## config.mk

```make
export PLATFORM = ihp-sg13g2
export DESIGN_NAME = pmem_arbiter
export DESIGN_NICKNAME = d
export VERILOG_FILES = /design/src/rtl/pmem_arbiter.sv
export SDC_FILE = /design/constraint.sdc
export NUM_CORES = 1
export LEC_CHECK = 0
export BUFFER_PORTS_ARGS = -buffer_cell sg13g2_buf_2
export CAP_MARGIN = 20
export CORE_ASPECT_RATIO = 1.1
export CORE_MARGIN = 30
export CORE_UTILIZATION = 35
export CTS_BUF_LIST = sg13g2_buf_8
export DETAILED_ROUTE_END_ITERATION = 16
export MAX_ROUTING_LAYER = Metal4
export PLACE_DENSITY = 0.83
export SLEW_MARGIN = 15
export SYNTH_ARGS = -nofsm -noshare
export SYNTH_HDL_FRONTEND = slang
export SYNTH_SLANG_ARGS = --single-unit
```

## constraint.sdc

```tcl
create_clock -name clk -period 1.05 [get_ports clk]
set_input_delay 0.105 -clock clk [delete_from_list [all_inputs] [get_ports clk]]
set_output_delay 0.105 -clock clk [all_outputs]
set_load 0.01 [all_outputs]
```

## src/rtl/pmem_arbiter.sv

```systemverilog
// Shares one physical-memory port between the I-cache fill path and the D-cache fill/writeback path.
// Define ARB_ROUND_ROBIN_EN to replace fixed D-over-I priority with an alternating pointer.
module pmem_arbiter #(
  parameter int ADDR_W = 16,
  parameter int LINE_W = 128
) (
  input  logic              clk,
  input  logic              rst_n,
  input  logic              i_pmem_read,
  input  logic [ADDR_W-1:0] i_pmem_address,
  output logic [LINE_W-1:0] i_pmem_rdata,
  output logic              i_pmem_resp,
  input  logic              d_pmem_read,
  input  logic              d_pmem_write,
  input  logic [ADDR_W-1:0] d_pmem_address,
  input  logic [LINE_W-1:0] d_pmem_wdata,
  output logic [LINE_W-1:0] d_pmem_rdata,
  output logic              d_pmem_resp,
  output logic              pmem_read,
  output logic              pmem_write,
  output logic [ADDR_W-1:0] pmem_address,
  output logic [LINE_W-1:0] pmem_wdata,
  input  logic [LINE_W-1:0] pmem_rdata,
  input  logic              pmem_resp
);

  localparam logic [1:0] IDLE    = 2'd0;
  localparam logic [1:0] SERVE_I = 2'd1;
  localparam logic [1:0] SERVE_D = 2'd2;

  typedef struct packed {
    logic              rd;
    logic              wr;
    logic [ADDR_W-1:0] addr;
    logic [LINE_W-1:0] wdata;
  } cmd_t;

  logic [1:0] state, state_nxt;
  cmd_t       cmd_q, cmd_nxt;
  logic       i_req, d_req, grant_d, grant_i;

  assign i_req = i_pmem_read;
  assign d_req = d_pmem_read | d_pmem_write;

`ifdef ARB_ROUND_ROBIN_EN
  logic rr_q;  // 0: D favoured on a tie, 1: I favoured
  logic done;

  assign done    = (state != IDLE) & pmem_resp;
  assign grant_d = d_req & (~i_req | ~rr_q);

  always_ff @(posedge clk or negedge rst_n) begin
    if (!rst_n)    rr_q <= 1'b0;
    else if (done) rr_q <= (state == SERVE_D);
  end
`else
  assign grant_d = d_req;
`endif

  assign grant_i = i_req & ~grant_d;

  always_comb begin
    state_nxt = state;
    cmd_nxt   = cmd_q;
    case (state)
      IDLE: begin
        if (grant_d) begin
          state_nxt     = SERVE_D;
          cmd_nxt.rd    = d_pmem_read;
          cmd_nxt.wr    = d_pmem_write;
          cmd_nxt.addr  = d_pmem_address;
          cmd_nxt.wdata = d_pmem_wdata;
        end else if (grant_i) begin
          // I side never writes; leave the last write data in place
          state_nxt    = SERVE_I;
          cmd_nxt.rd   = 1'b1;
          cmd_nxt.wr   = 1'b0;
          cmd_nxt.addr = i_pmem_address;
        end
      end
      SERVE_I, SERVE_D: begin
        if (pmem_resp) begin
          state_nxt  = IDLE;
          cmd_nxt.rd = 1'b0;
          cmd_nxt.wr = 1'b0;
        end
      end
      default: begin
        state_nxt  = IDLE;
        cmd_nxt.rd = 1'b0;
        cmd_nxt.wr = 1'b0;
      end
    endcase
  end

  always_ff @(posedge clk or negedge rst_n) begin
    if (!rst_n) begin
      state <= IDLE;
      cmd_q <= '0;
    end else begin
      state <= state_nxt;
      cmd_q <= cmd_nxt;
    end
  end

  assign pmem_read    = cmd_q.rd;
  assign pmem_write   = cmd_q.wr;
  assign pmem_address = cmd_q.addr;
  assign pmem_wdata   = cmd_q.wdata;

  // Completion is steered by the grant state, so a resp seen in IDLE goes nowhere
  assign i_pmem_resp  = (state == SERVE_I) & pmem_resp;
  assign d_pmem_resp  = (state == SERVE_D) & pmem_resp;
  assign i_pmem_rdata = pmem_rdata;
  assign d_pmem_rdata = pmem_rdata;

endmodule
```

# Word-level counts from Yosys, hierarchy flattened
# Index checks and enable logic that the tools add are counted.
[classes]
eq_ne = 4
n_mux = 7
n_bitwise = 5
n_reduce_logical = 6
[ops]
columns = ["op", "count"]
rows = [
  ["$mux 18", 2],
  ["$pmux 2 s2", 2],
  ["$mux 2", 3],
  ["$reduce_and 2->1", 3],
  ["$and 1x1->1", 3],
  ["$ne 3x3->1 const B", 1],
  ["$eq 2x1->1 const B", 1],
  ["$eq 2x2->1 const B", 1],
  ["$logic_not 2->1", 1],
  ["$ne 2x2->1 const B", 1],
  ["$reduce_bool 2->1", 1],
  ["$reduce_or 2->1", 1],
  ["$not 1->1", 1],
  ["$or 1x1->1", 1],
]
[totals]
register_bits = 148
input_bits = 294
elab_cells = 27

# Longest topological paths before layout
# Gate-level depths: netlist of the first run.
[logic_depth]
depth_word = 6
ltp_mapped = 5
depth_no_buf = 3

# Worst setup path before layout of the first run
# No wires, ideal clock.
[synth_path]
kind = "register -> register"
from = "reg state[0]"
to = "reg cmd_q, in the netlist pmem_address[10]"
arrival_time_ns = 0.764
required_ns = 0.928
setup_slack_ns = 0.164
stages_incl_launch_ff = 6
n_path_buf = 2
period_less_slack_ns = 0.886
path_cell_list = "dfrbpq_1 -> nor2_2 -> nor2b_2 -> buf_8 -> buf_8 -> mux2_1"
[synth_between]
elab_chain_cells = 2
[synth_lines]
columns = ["item", "line_no", "text"]
rows = [
  ["from (decl)", "38", "logic [1:0] state, state_nxt;"],
  ["from (signal assigned)", "101", "state <= state_nxt;"],
  ["$logic_not 2->1", "65", "case (state)"],
  ["$reduce_and 2->1 (no source line)", "--", ""],
  ["to (signal assigned)", "102", "cmd_q <= cmd_nxt;"],
  ["to (decl)", "39", "cmd_t cmd_q, cmd_nxt;"],
]
# No other way between the ends.
# A chain may end at the register's enable or synchronous reset.

# Worst setup path in the final report of the first run
[layout_path]
from = "reg state[1]"
to = "reg cmd_q, in the netlist pmem_wdata[62]"
# The elaborated chain is that of the path after synthesis.

==> results of run 1 <==
## through the flow
| stage | total power [mW] | TNS (ps) | area [sq um] | utilization, % |
|---|---|---|---|---|
| after global routing | 21.0 | -180 | 17300 | 47.2 |
| after floorplan | 12.7 | 0 | 12900 | - |
| after detailed placement | 14.4 | 0 | 13900 | 38.0 |
| final | 20.4 | 0 | 17300 | 47.2 |
| after CTS | 20.0 | 0 | 17200 | 46.8 |
| after global placement | 14.3 | 0 | 13900 | 38.0 |
## placed cells by master (no fill, tap or decap), drive strengths merged, types with 2 or more instances in the layout
cell type / instances
nand2b: 3
nor2: 5
nand2: 4
buf: 428
nor2b: 2
inv: 14
dlygate4sd3: 128
dfrbpq: 148
mux2: 160
o21ai: 3
## timing repair
action | in CTS | in global routing
hold buffers | 124 | 4
setup buffers | 0 | 4
gates resized for setup | 0 | 10
endpoints found under the hold margin | 124 | 4
endpoints found under the setup margin | 0 | 78
## worst max-delay path, delay by kind of cell (launching register included)
| family | cells | cell delay [ps] |
|---|---|---|
| muxes | 1 | 180 |
| and+or+nand+nor | 2 | 220 |
| DFF | 1 | 180 |
| buffers and inverters | 3 | 320 |
## metal layers
metal   routed length, um  track usage [%]
Metal4               1490            0.804
Metal5                  0                -
Metal3              20100             14.5
Metal2              22700             20.8
## worst paths after layout
check,endpoint,startpoint
max,pmem_wdata[62]$_DFFE_PN0P_,state[1]$_DFFE_PN0P_
min in group asynchronous,pmem_address[12]$_DFFE_PN0P_,rst_n
max in group asynchronous,pmem_wdata[85]$_DFFE_PN0P_,rst_n
min,pmem_wdata[23]$_DFFE_PN0P_,d_pmem_wdata[23]
min reg2reg,pmem_write$_DFFE_PN0P_,pmem_write$_DFFE_PN0P_
max reg2reg,pmem_wdata[62]$_DFFE_PN0P_,state[1]$_DFFE_PN0P_
## layout make-up
class                   count  area share, %
repair buffers            507           32.9
flip-flops and latches    148           41.9
clock buffers              49           6.68
clock inverters            12          0.378
inverters                   2         0.0630
multi-input cells         183           18.1
## Yosys cell counts
cell type	instances	area, sq um
buf_1	256	1860
o21ai_1	3	27.2
nand2_1	4	29.0
nor2_1	3	21.8
nand2b_1	2	18.1
nand2b_2	1	14.5
nor2_2	2	21.8
and3_1	1	12.7
a221oi_1	1	14.5
nor3_1	1	9.07
nor2b_2	1	12.7
inv_1	2	10.9
buf_8	4	94.3
a22oi_1	1	10.8
buf_4	1	14.5
a21oi_1	1	9.07
nand3b_1	1	12.7
buf_16	13	590
nor2b_1	1	9.07
dfrbpq_1	148	7250
mux2_1	160	2900
## flip-flops by register name, summed over array words and instances (netlist names)
signal	cells
pmem_address	16
pmem_read	1
state	2
pmem_write	1
pmem_wdata	128
## kinds of logic after synthesis
logic type / share of synthesized area (%)
compound gates: 0.476
buf+inv: 19.8
flops: 56.0
mux: 22.4
simple gates: 1.25
## power groups by stage
stage	registers (mW)	logic, mW	clock network, mW
final	10.5	4.44	5.41
after global routing	10.6	4.67	5.74
after CTS	10.4	4.23	5.40
after detailed placement	10.4	3.94	0
after global placement	10.4	3.88	0
after floorplan	10.7	2.00	0
==> qor.yml, run 1 <==
sta:
  min_period_ps: 1010
  setup_slack_ps: 36.0
  max_freq_mhz: 986
  timing.hold.ws_ps: 20.6
  fin_skew_ps: 10.5
  drv_fanout: 1
  grt_setup_unrepaired: "yes"
  drv_slew: 0
  hold_viol: 0
  maxSlewHeadroom_pct: 91.0
  finalSetupViolCount: 0
  worst_slew_pin_slew_ps: 225
  fin_crit_sh_pct: 96.6
grt:
  grt_pass1_wl_um: 59600
  grt_usage_pct: 12.2
  antenna_found_initial: 0
  grt_overflow: 0
  grt_pass1_vias: 6133
  grt_max_degree: 17
place:
  place_hpwl_um: 30700
  dp_slack_ps: 25.6
  gp_congestion: 0.805
  io_buffers: 313
  dpl.cell_count: 708
clock_network:
  cts_sinks: 148
  clockBufferDepth: 3
  cts_buffers: 49
  insertion_delay_ps: 310
  cts_tree: "done"
  cts-root-buf: "buf_8"
  htreeDepth: 5
  clkTransAtPathRegs_ps: 30
power:
  p_leak_nw: 1420
  swShare_pct: 22.6
  power_frac_comb_pct: 21.8
  p_per_area_mw_per_mm2: 1180
  p_int_mw: 15.7
  pwr-share-seq_pct: 51.6
  power_frac_clock_pct: 26.6
  power.switching_mw: 4.60
  peakVddDrop_v: 0.0111
worst_setup_path:
  crit_path_start_kind: "register"
  critPathSlowestCell: "dfrbpq_1"
  cp-end-kind: "register"
  crit_fanout: 8
  crit_chain: "nor2_2, nand2b_2, buf_8, buf_8, buf_8, mux2_1"
  crit_top_cell: "buf_8"
  reg2regPathDepth: 6
  r2r_slack_ps: 40
  critPathRequiredTime_ps: 1220
  arrival_ps: 1190
  crit_type: "reg -> reg"
  cpPeakStageDelay_ps: 180
outcome:
  violations: "fanout limit"
  status: "finished with violations"
layout:
  nets: 1185
  final_cells: 901
  drive_gt1_share_pct: 44.8
  num_antenna_cells: 0
  multiInputGateArea_sq_mm: 0.00313
  fill_cells: 1861
  regArea_sq_mm: 0.00725
  area_growth_pct: 33.6
yosys:
  synth_cells: 607
  synth_cell_types: 21
  synthesis.area_sq_mm: 0.0129
  synth-seq-cells: 148
  syn_avg_cell_area_sq_um: 21.3
  ys_seq_area_share_pct: 56.0
  syn_nets: 901
  yosys_warnings: 1
detailed_routing:
  drt_iter0_drc: 362
  drc_errors: 0
  ant_nets: 0
  vias_per_cell: 6.20
  dr.pass1.iters: 5
  vias: 5588
  wirelength_um: 44400
  wl_per_cell_um: 49.2
job:
  cap_violations: 0
floorplan:
  core_area_sq_mm: 0.0366
  initial_utilization_pct: 35.3
  tapCellCount: 0
  die_w_um: 243
  fp.dieArea_sq_mm: 0.0637
  ios: 698
  row_count: 53
  die_h_um: 262
worst_hold_path:
  hold_depth: 2
  min_path_type: "in -> reg"
(Power assumes the default switching activity.)
==> run 2: changes to the inputs <==
--- a/config.mk
+++ b/config.mk
@@ -5,6 +5,7 @@
 export SDC_FILE = /design/constraint.sdc
 export NUM_CORES = 1
 export LEC_CHECK = 0
+export ABC_AREA = 1
 export BUFFER_PORTS_ARGS = -buffer_cell sg13g2_buf_2
 export CAP_MARGIN = 20
 export CORE_ASPECT_RATIO = 1.1
@@ -14,6 +15,7 @@
 export DETAILED_ROUTE_END_ITERATION = 16
 export MAX_ROUTING_LAYER = Metal4
 export PLACE_DENSITY = 0.83
+export SETUP_SLACK_MARGIN = 0.02
 export SLEW_MARGIN = 15
 export SYNTH_ARGS = -nofsm -noshare
 export SYNTH_HDL_FRONTEND = slang
==> run 2 against run 1 <==
The run still ends with fanout limit unresolved. Clock-buffer cell count stayed put. Sequential power increased by 21%. Area after synthesis up 0.24%. Cell area up 1.0%. Cell count grew 5.8%. Maximum frequency rose by 2.6%. Routed wire length shrank 0.69%. Die area up 0.18%. Synthesized cell count up 9.2%. Clock skew increased by 2.1 ps. Register-to-register slack better by 30 ps. Largest cell class unchanged.
==> qor.yml, run 2 <==
yosys:
  synth_compound_area_share_pct: 2.35
  ys.flop_type: "dfrbpq_1"
  synth_simple_gate_area_share_pct: 3.22
  synth_top_area_share_pct: 55.9
  yosysMostFrequentCell: "buf_1"
  synth-seq-cells: 148
  yosys_warnings: 1
  synthesis.area_sq_mm: 0.0130
  syn_avg_cell_area_sq_um: 19.6
  yosysTopAreaCell: "dfrbpq_1"
  synth_area_leaders: "dfrbpq_1, mux2_1, buf_1"
  synth_cells: 663
  yosys-top-cells-count: "buf_1, dfrbpq_1, mux2_1"
  synth_comb_area_leader: "buffers and inverters"
  synthMuxAreaShare_pct: 17.9
  ys_seq_area_share_pct: 55.9
  syn_nets: 957
  synth_cell_types: 19
  synthXorXnorAreaFrac_pct: 0.112
worst_setup_path:
  critPathRequiredTime_ps: 1230
  cpLargestDelayFamily: "buffers and inverters"
  crit_top_cell: "buf_8"
  path_buf_inv: 3
  cp-end-kind: "register"
  crit_fanout: 8
  arrival_ps: 1170
  crit_chain: "nor2_2, nand2_2, buf_8, buf_8, buf_1, mux2_1"
  cpPeakStageDelay_ps: 190
  crit_path_start_kind: "register"
  critPathSlowestCell: "dfrbpq_2"
  crit_type: "reg -> reg"
layout:
  drive_gt1_share_pct: 43.3
  largest_reg_flops: 128
  final_area_sq_mm: 0.0175
  final_common_cell: "buf_2"
  num_antenna_cells: 0
  area_growth_pct: 34.7
  multiInputGateArea_sq_mm: 0.00307
  fill_cells: 1888
  regArea_sq_mm: 0.00725
  nets: 1237
  mostFrequentLayoutCells: "buf_2, dfrbpq_1, mux2_1"
sta:
  min_period_ps: 989
  drv_fanout: 1
  drv_slew: 0
  setup_tns_ps: 0
  grt_setup_unrepaired: "no"
  fin_crit_sh_pct: 94.2
  finalSetupViolCount: 0
  max_freq_mhz: 1010
  worst_slew_pin_slew_ps: 249
  hold_viol: 0
  timing.hold.ws_ps: 15.1
  maxSlewHeadroom_pct: 90.1
  fin_skew_ps: 12.6
clock_network:
  cts-root-buf: "buf_8"
  clkTransAtPathRegs_ps: 30
  cts_sinks: 148
  insertion_delay_ps: 300
  cts_buffers: 49
  cts_tree: "done"
  clockBufferDepth: 3
  htreeDepth: 5
floorplan:
  die_w_um: 244
  initial_utilization_pct: 35.4
  row_count: 53
  die_h_um: 262
  tapCellCount: 0
  core_area_sq_mm: 0.0366
  ios: 698
  fp.dieArea_sq_mm: 0.0638
detailed_routing:
  drc_errors: 0
  wirelength_um: 44100
  ant_nets: 0
  wl_per_cell_um: 46.2
  dr.pass1.iters: 5
  drt_iter0_drc: 354
  vias_per_cell: 5.96
  vias: 5678
place:
  placed_area_sq_mm: 0.0141
  place_hpwl_um: 32000
  gp_congestion: 0.798
  io_buffers: 313
grt:
  grt_overflow: 0
  antenna_found_initial: 0
  grt_pass1_wl_um: 59300
  grt_max_degree: 17
  grt_usage_pct: 12.0
  grt_pass1_vias: 6344
outcome:
  violations: "fanout limit"
  status: "finished with violations"
power:
  pwr-share-seq_pct: 48.2
  p_leak_nw: 1400
  power_frac_clock_pct: 20.4
  p_int_mw: 19.6
  power_frac_comb_pct: 31.4
  power.switching_mw: 6.68
  peakVddDrop_v: 0.00940
  swShare_pct: 25.4
  p_per_area_mw_per_mm2: 1500
worst_hold_path:
  min_path_type: "in -> reg"
job:
  cap_violations: 0
[run 2: cell types whose count changed in the layout (fill, tap and decap cells not counted), sizes merged, moves of 2 or more]
cell,previous run,this run
a21oi,1,33
nand2,4,10
inv,14,34
dlygate4sd3,128,126
nor2,5,36
nand2b,3,0
nand3,0,5
mux2,160,128
o21ai,3,0
[run 2: stage by stage]
| stage | total power, mW | cells | setup slack (ps) | util (%) |
|---|---|---|---|---|
| final | 26.3 | 953 | 61.4 | 47.7 |
| after global routing | 27.4 | 953 | 6.44 | 47.7 |
| after CTS | 25.8 | 940 | 22.6 | 47.0 |
| after detailed placement | 20.2 | 761 | 30.3 | 38.4 |
| after global placement | 20.0 | 761 | 49.5 | 38.4 |
| after floorplan | 17.1 | 663 | 168 | - |
[run 2: cell families after synthesis]
kind of cell,Yosys count
xor gates and xnor gates,1
buffers and inverters,299
muxes,128
AOI/OAI and AO/OA,33
DFF,148
and+or+nand+nor,54
[run 2: what timing repair did]
action                                  CTS  global route
resized for setup                         1             8
hold endpoints to repair                118             8
hold buffers                            118             8
setup buffers                             0             5
pin swaps                                 0             3
endpoints found under the setup margin    1           126
[run 2: final timing paths]
kind                       slack (ps)                    from  cells past startpoint                          to
max                                60    state[1]$_DFFE_PN0P_                      6  pmem_wdata[84]$_DFFE_PN0P_
min                                20        d_pmem_wdata[64]                      2  pmem_wdata[64]$_DFFE_PN0P_
max reg2reg                        60    state[1]$_DFFE_PN0P_                      6  pmem_wdata[84]$_DFFE_PN0P_
min reg2reg                       300  pmem_write$_DFFE_PN0P_                      2      pmem_write$_DFFE_PN0P_
max in group asynchronous         500                   rst_n                      3  pmem_wdata[79]$_DFFE_PN0P_
min in group asynchronous         150                   rst_n                      2   pmem_wdata[7]$_DFFE_PN0P_
[run 2: power by group through the flow]
stage | combinational [mW] | clock [mW] | sequential [mW]
2_1_floorplan | 4.17 | 0 | 12.9
4_1_cts | 7.89 | 5.37 | 12.5
5_1_grt | 8.78 | 5.72 | 12.9
3_5_place_dp | 7.62 | 0 | 12.5
6_report | 8.26 | 5.35 | 12.7
3_3_place_gp | 7.44 | 0 | 12.5
[run 2: final cells by class]
class / count / area share, %
clock inverters: 12 / 0.374
inverters: 22 / 0.717
clock buffers: 49 / 6.61
repair buffers: 506 / 33.2
multi-input cells: 216 / 17.6
flip-flops and latches: 148 / 41.5
[run 2: per-layer routing]
| layer | vias up | wire (um) | GRT usage, % |
|---|---|---|---|
| Metal2 | 2852 | 21500 | 19.4 |
| Metal3 | 220 | 21100 | 15.4 |
| Metal5 | - | 0 | - |
| Metal4 | 0 | 1440 | 0.472 |
| Metal1 | 2606 | - | - |
==> run 3: changes to the inputs <==
==> constraint.sdc (replaced) <==
create_clock -name clk -period 1.05 [get_ports clk]
set_input_delay 0 -clock clk [delete_from_list [all_inputs] [get_ports clk]]
set_output_delay 0 -clock clk [all_outputs]
set_load 0.01 [all_outputs]
==> run 3 against run 2 <==
The flow still finishes with violations (fanout limit). Core utilization is 1.3 points higher. Routed wire length is 3.3% higher. Combinational power is 2% lower. Cell count is 4.6% higher. Cell area is 2.7% higher. Power is 0.44% lower. Non-clock buffer count is 44 higher. Clock power hardly changed. Maximum frequency is 2.6% lower. Die area stayed put.
==> qor.yml, run 3 (synthesized netlist as in run 2, its figures left out) <==
sta:
  finalSetupViolCount: 0
  setup_tns_ps: 0
  fin_crit_sh_pct: 96.7
  maxSlewHeadroom_pct: 89.5
  drv_fanout: 1
  max_freq_mhz: 985
  grt_setup_unrepaired: "yes"
  setup_slack_ps: 34.7
  hold_viol: 0
  fin_skew_ps: 14.7
  worst_slew_pin_slew_ps: 263
  min_period_ps: 1020
  drv_slew: 0
layout:
  mostFrequentLayoutCells: "buf_2, dlygate4sd3_1, dfrbpq_1"
  largest_reg_flops: 128
  num_antenna_cells: 0
  fill_cells: 1818
  final_common_cell: "buf_2"
  drive_gt1_share_pct: 39.9
  multiInputGateArea_sq_mm: 0.00306
  regArea_sq_mm: 0.00725
  nets: 1281
  area_growth_pct: 38.4
  final_util_pct: 49.0
  final_area_sq_mm: 0.0180
worst_setup_path:
  path_buf_inv: 6
  arrival_ps: 1190
  crit_type: "in -> reg"
  crit_path_start_kind: "input port"
  crit_chain: "dlygate4sd3_1, buf_2, nor2_2, inv_2, nand2_2, buf_8, buf_4, buf_4, mux2_1"
  cpLargestDelayFamily: "buffers and inverters"
  cp-end-kind: "register"
  critPathSlowestCell: "dlygate4sd3_1"
  crit_fanout: 7
  critPathRequiredTime_ps: 1230
  crit_top_cell: "buf_4"
  cpPeakStageDelay_ps: 370
floorplan:
  row_count: 53
  initial_utilization_pct: 35.4
  die_w_um: 244
  ios: 698
  fp.dieArea_sq_mm: 0.0638
  tapCellCount: 0
  die_h_um: 262
  core_area_sq_mm: 0.0366
grt:
  antenna_found_initial: 0
  grt_usage_pct: 12.5
  grt_pass1_wl_um: 62000
  grt_max_degree: 17
  grt_overflow: 0
  grt_pass1_vias: 6532
detailed_routing:
  drt_iter0_drc: 487
  drc_errors: 0
  dr.pass1.iters: 4
  ant_nets: 0
  wirelength_um: 45500
  vias: 6043
  wl_per_cell_um: 45.6
  vias_per_cell: 6.06
clock_network:
  clkTransAtPathRegs_ps: 30
  insertion_delay_ps: 310
  cts_sinks: 148
  cts_tree: "done"
  cts-root-buf: "buf_8"
  clockBufferDepth: 3
  htreeDepth: 5
  cts_buffers: 49
power:
  peakVddDrop_v: 0.0157
  p_leak_nw: 1390
  finalPower_mw: 26.1
  pwr-share-seq_pct: 48.6
  power_frac_comb_pct: 30.9
  swShare_pct: 25.6
  power_frac_clock_pct: 20.5
  p_int_mw: 19.4
  power.switching_mw: 6.71
  p_per_area_mw_per_mm2: 1460
job:
  cap_violations: 0
outcome:
  violations: "fanout limit"
  status: "finished with violations"
place:
  dp_slack_ps: 12.6
  io_buffers: 313
  place_hpwl_um: 31800
  gp_congestion: 0.807
  placed_area_sq_mm: 0.0140
worst_hold_path:
  min_path_type: "in -> out"
## run 3: per-layer routing
metal | up-vias | global-route usage [%] | wire (um)
Metal1 | 2688 | - | -
Metal2 | 3084 | 21.1 | 22600
Metal3 | 271 | 15.3 | 21400
Metal4 | 0 | 0.445 | 1510
Metal5 | - | - | 0
## run 3: power by group through the flow
stage / clock (mW) / combinational [mW] / sequential, mW
6_report: 5.36 / 8.09 / 12.7
5_1_grt: 5.70 / 8.59 / 12.9
4_1_cts: 5.32 / 7.83 / 12.5
3_5_place_dp: 0 / 7.41 / 12.6
3_3_place_gp: 0 / 7.24 / 12.5
2_1_floorplan: 0 / 4.17 / 12.9
## run 3: area by class of cell
type | count | area share [%]
multi-input cells | 216 | 17.0
repair buffers | 550 | 35.1
clock inverters | 12 | 0.364
flip-flops and latches | 148 | 40.4
inverters | 22 | 0.687
clock buffers | 49 | 6.44
## run 3: worst paths after layout
path / from / to / slack (ps) / depth (start not counted)
min in group asynchronous: rst_n / pmem_wdata[16]$_DFFE_PN0P_ / 50 / 2
max in group asynchronous: rst_n / pmem_wdata[50]$_DFFE_PN0P_ / 630 / 3
worst max-delay path: d_pmem_write / pmem_wdata[50]$_DFFE_PN0P_ / 30 / 9
worst max register to register: state[0]$_DFFE_PN0P_ / pmem_wdata[122]$_DFFE_PN0P_ / 110 / 6
worst min-delay path: pmem_rdata[74] / d_pmem_rdata[74] / 0.01 / 0
worst min register to register: pmem_read$_DFFE_PN0P_ / pmem_read$_DFFE_PN0P_ / 290 / 2
## run 3: stage by stage
step	std cells	hold WS (ps)
6_report	997	0.0111
4_1_cts	996	0.0541
3_5_place_dp	771	0.0541
5_1_grt	997	0.191
2_1_floorplan	663	66.9
3_3_place_gp	771	0.0541
## run 3: repair_timing
action	CTS	global route
setup buffers	1	1
endpoints found under the setup margin	10	14
hold endpoints to repair	148	0
hold buffers	163	0
gates resized for setup	0	3
pin swaps	1	0
## run 3: worst register-to-register path, stage by stage, from the launching register on
cell and delay, ps:
dfrbpq_1 180, nor2_2 90, nand2_2 60, buf_8 100, buf_2 110, buf_1 130, mux2_1 160
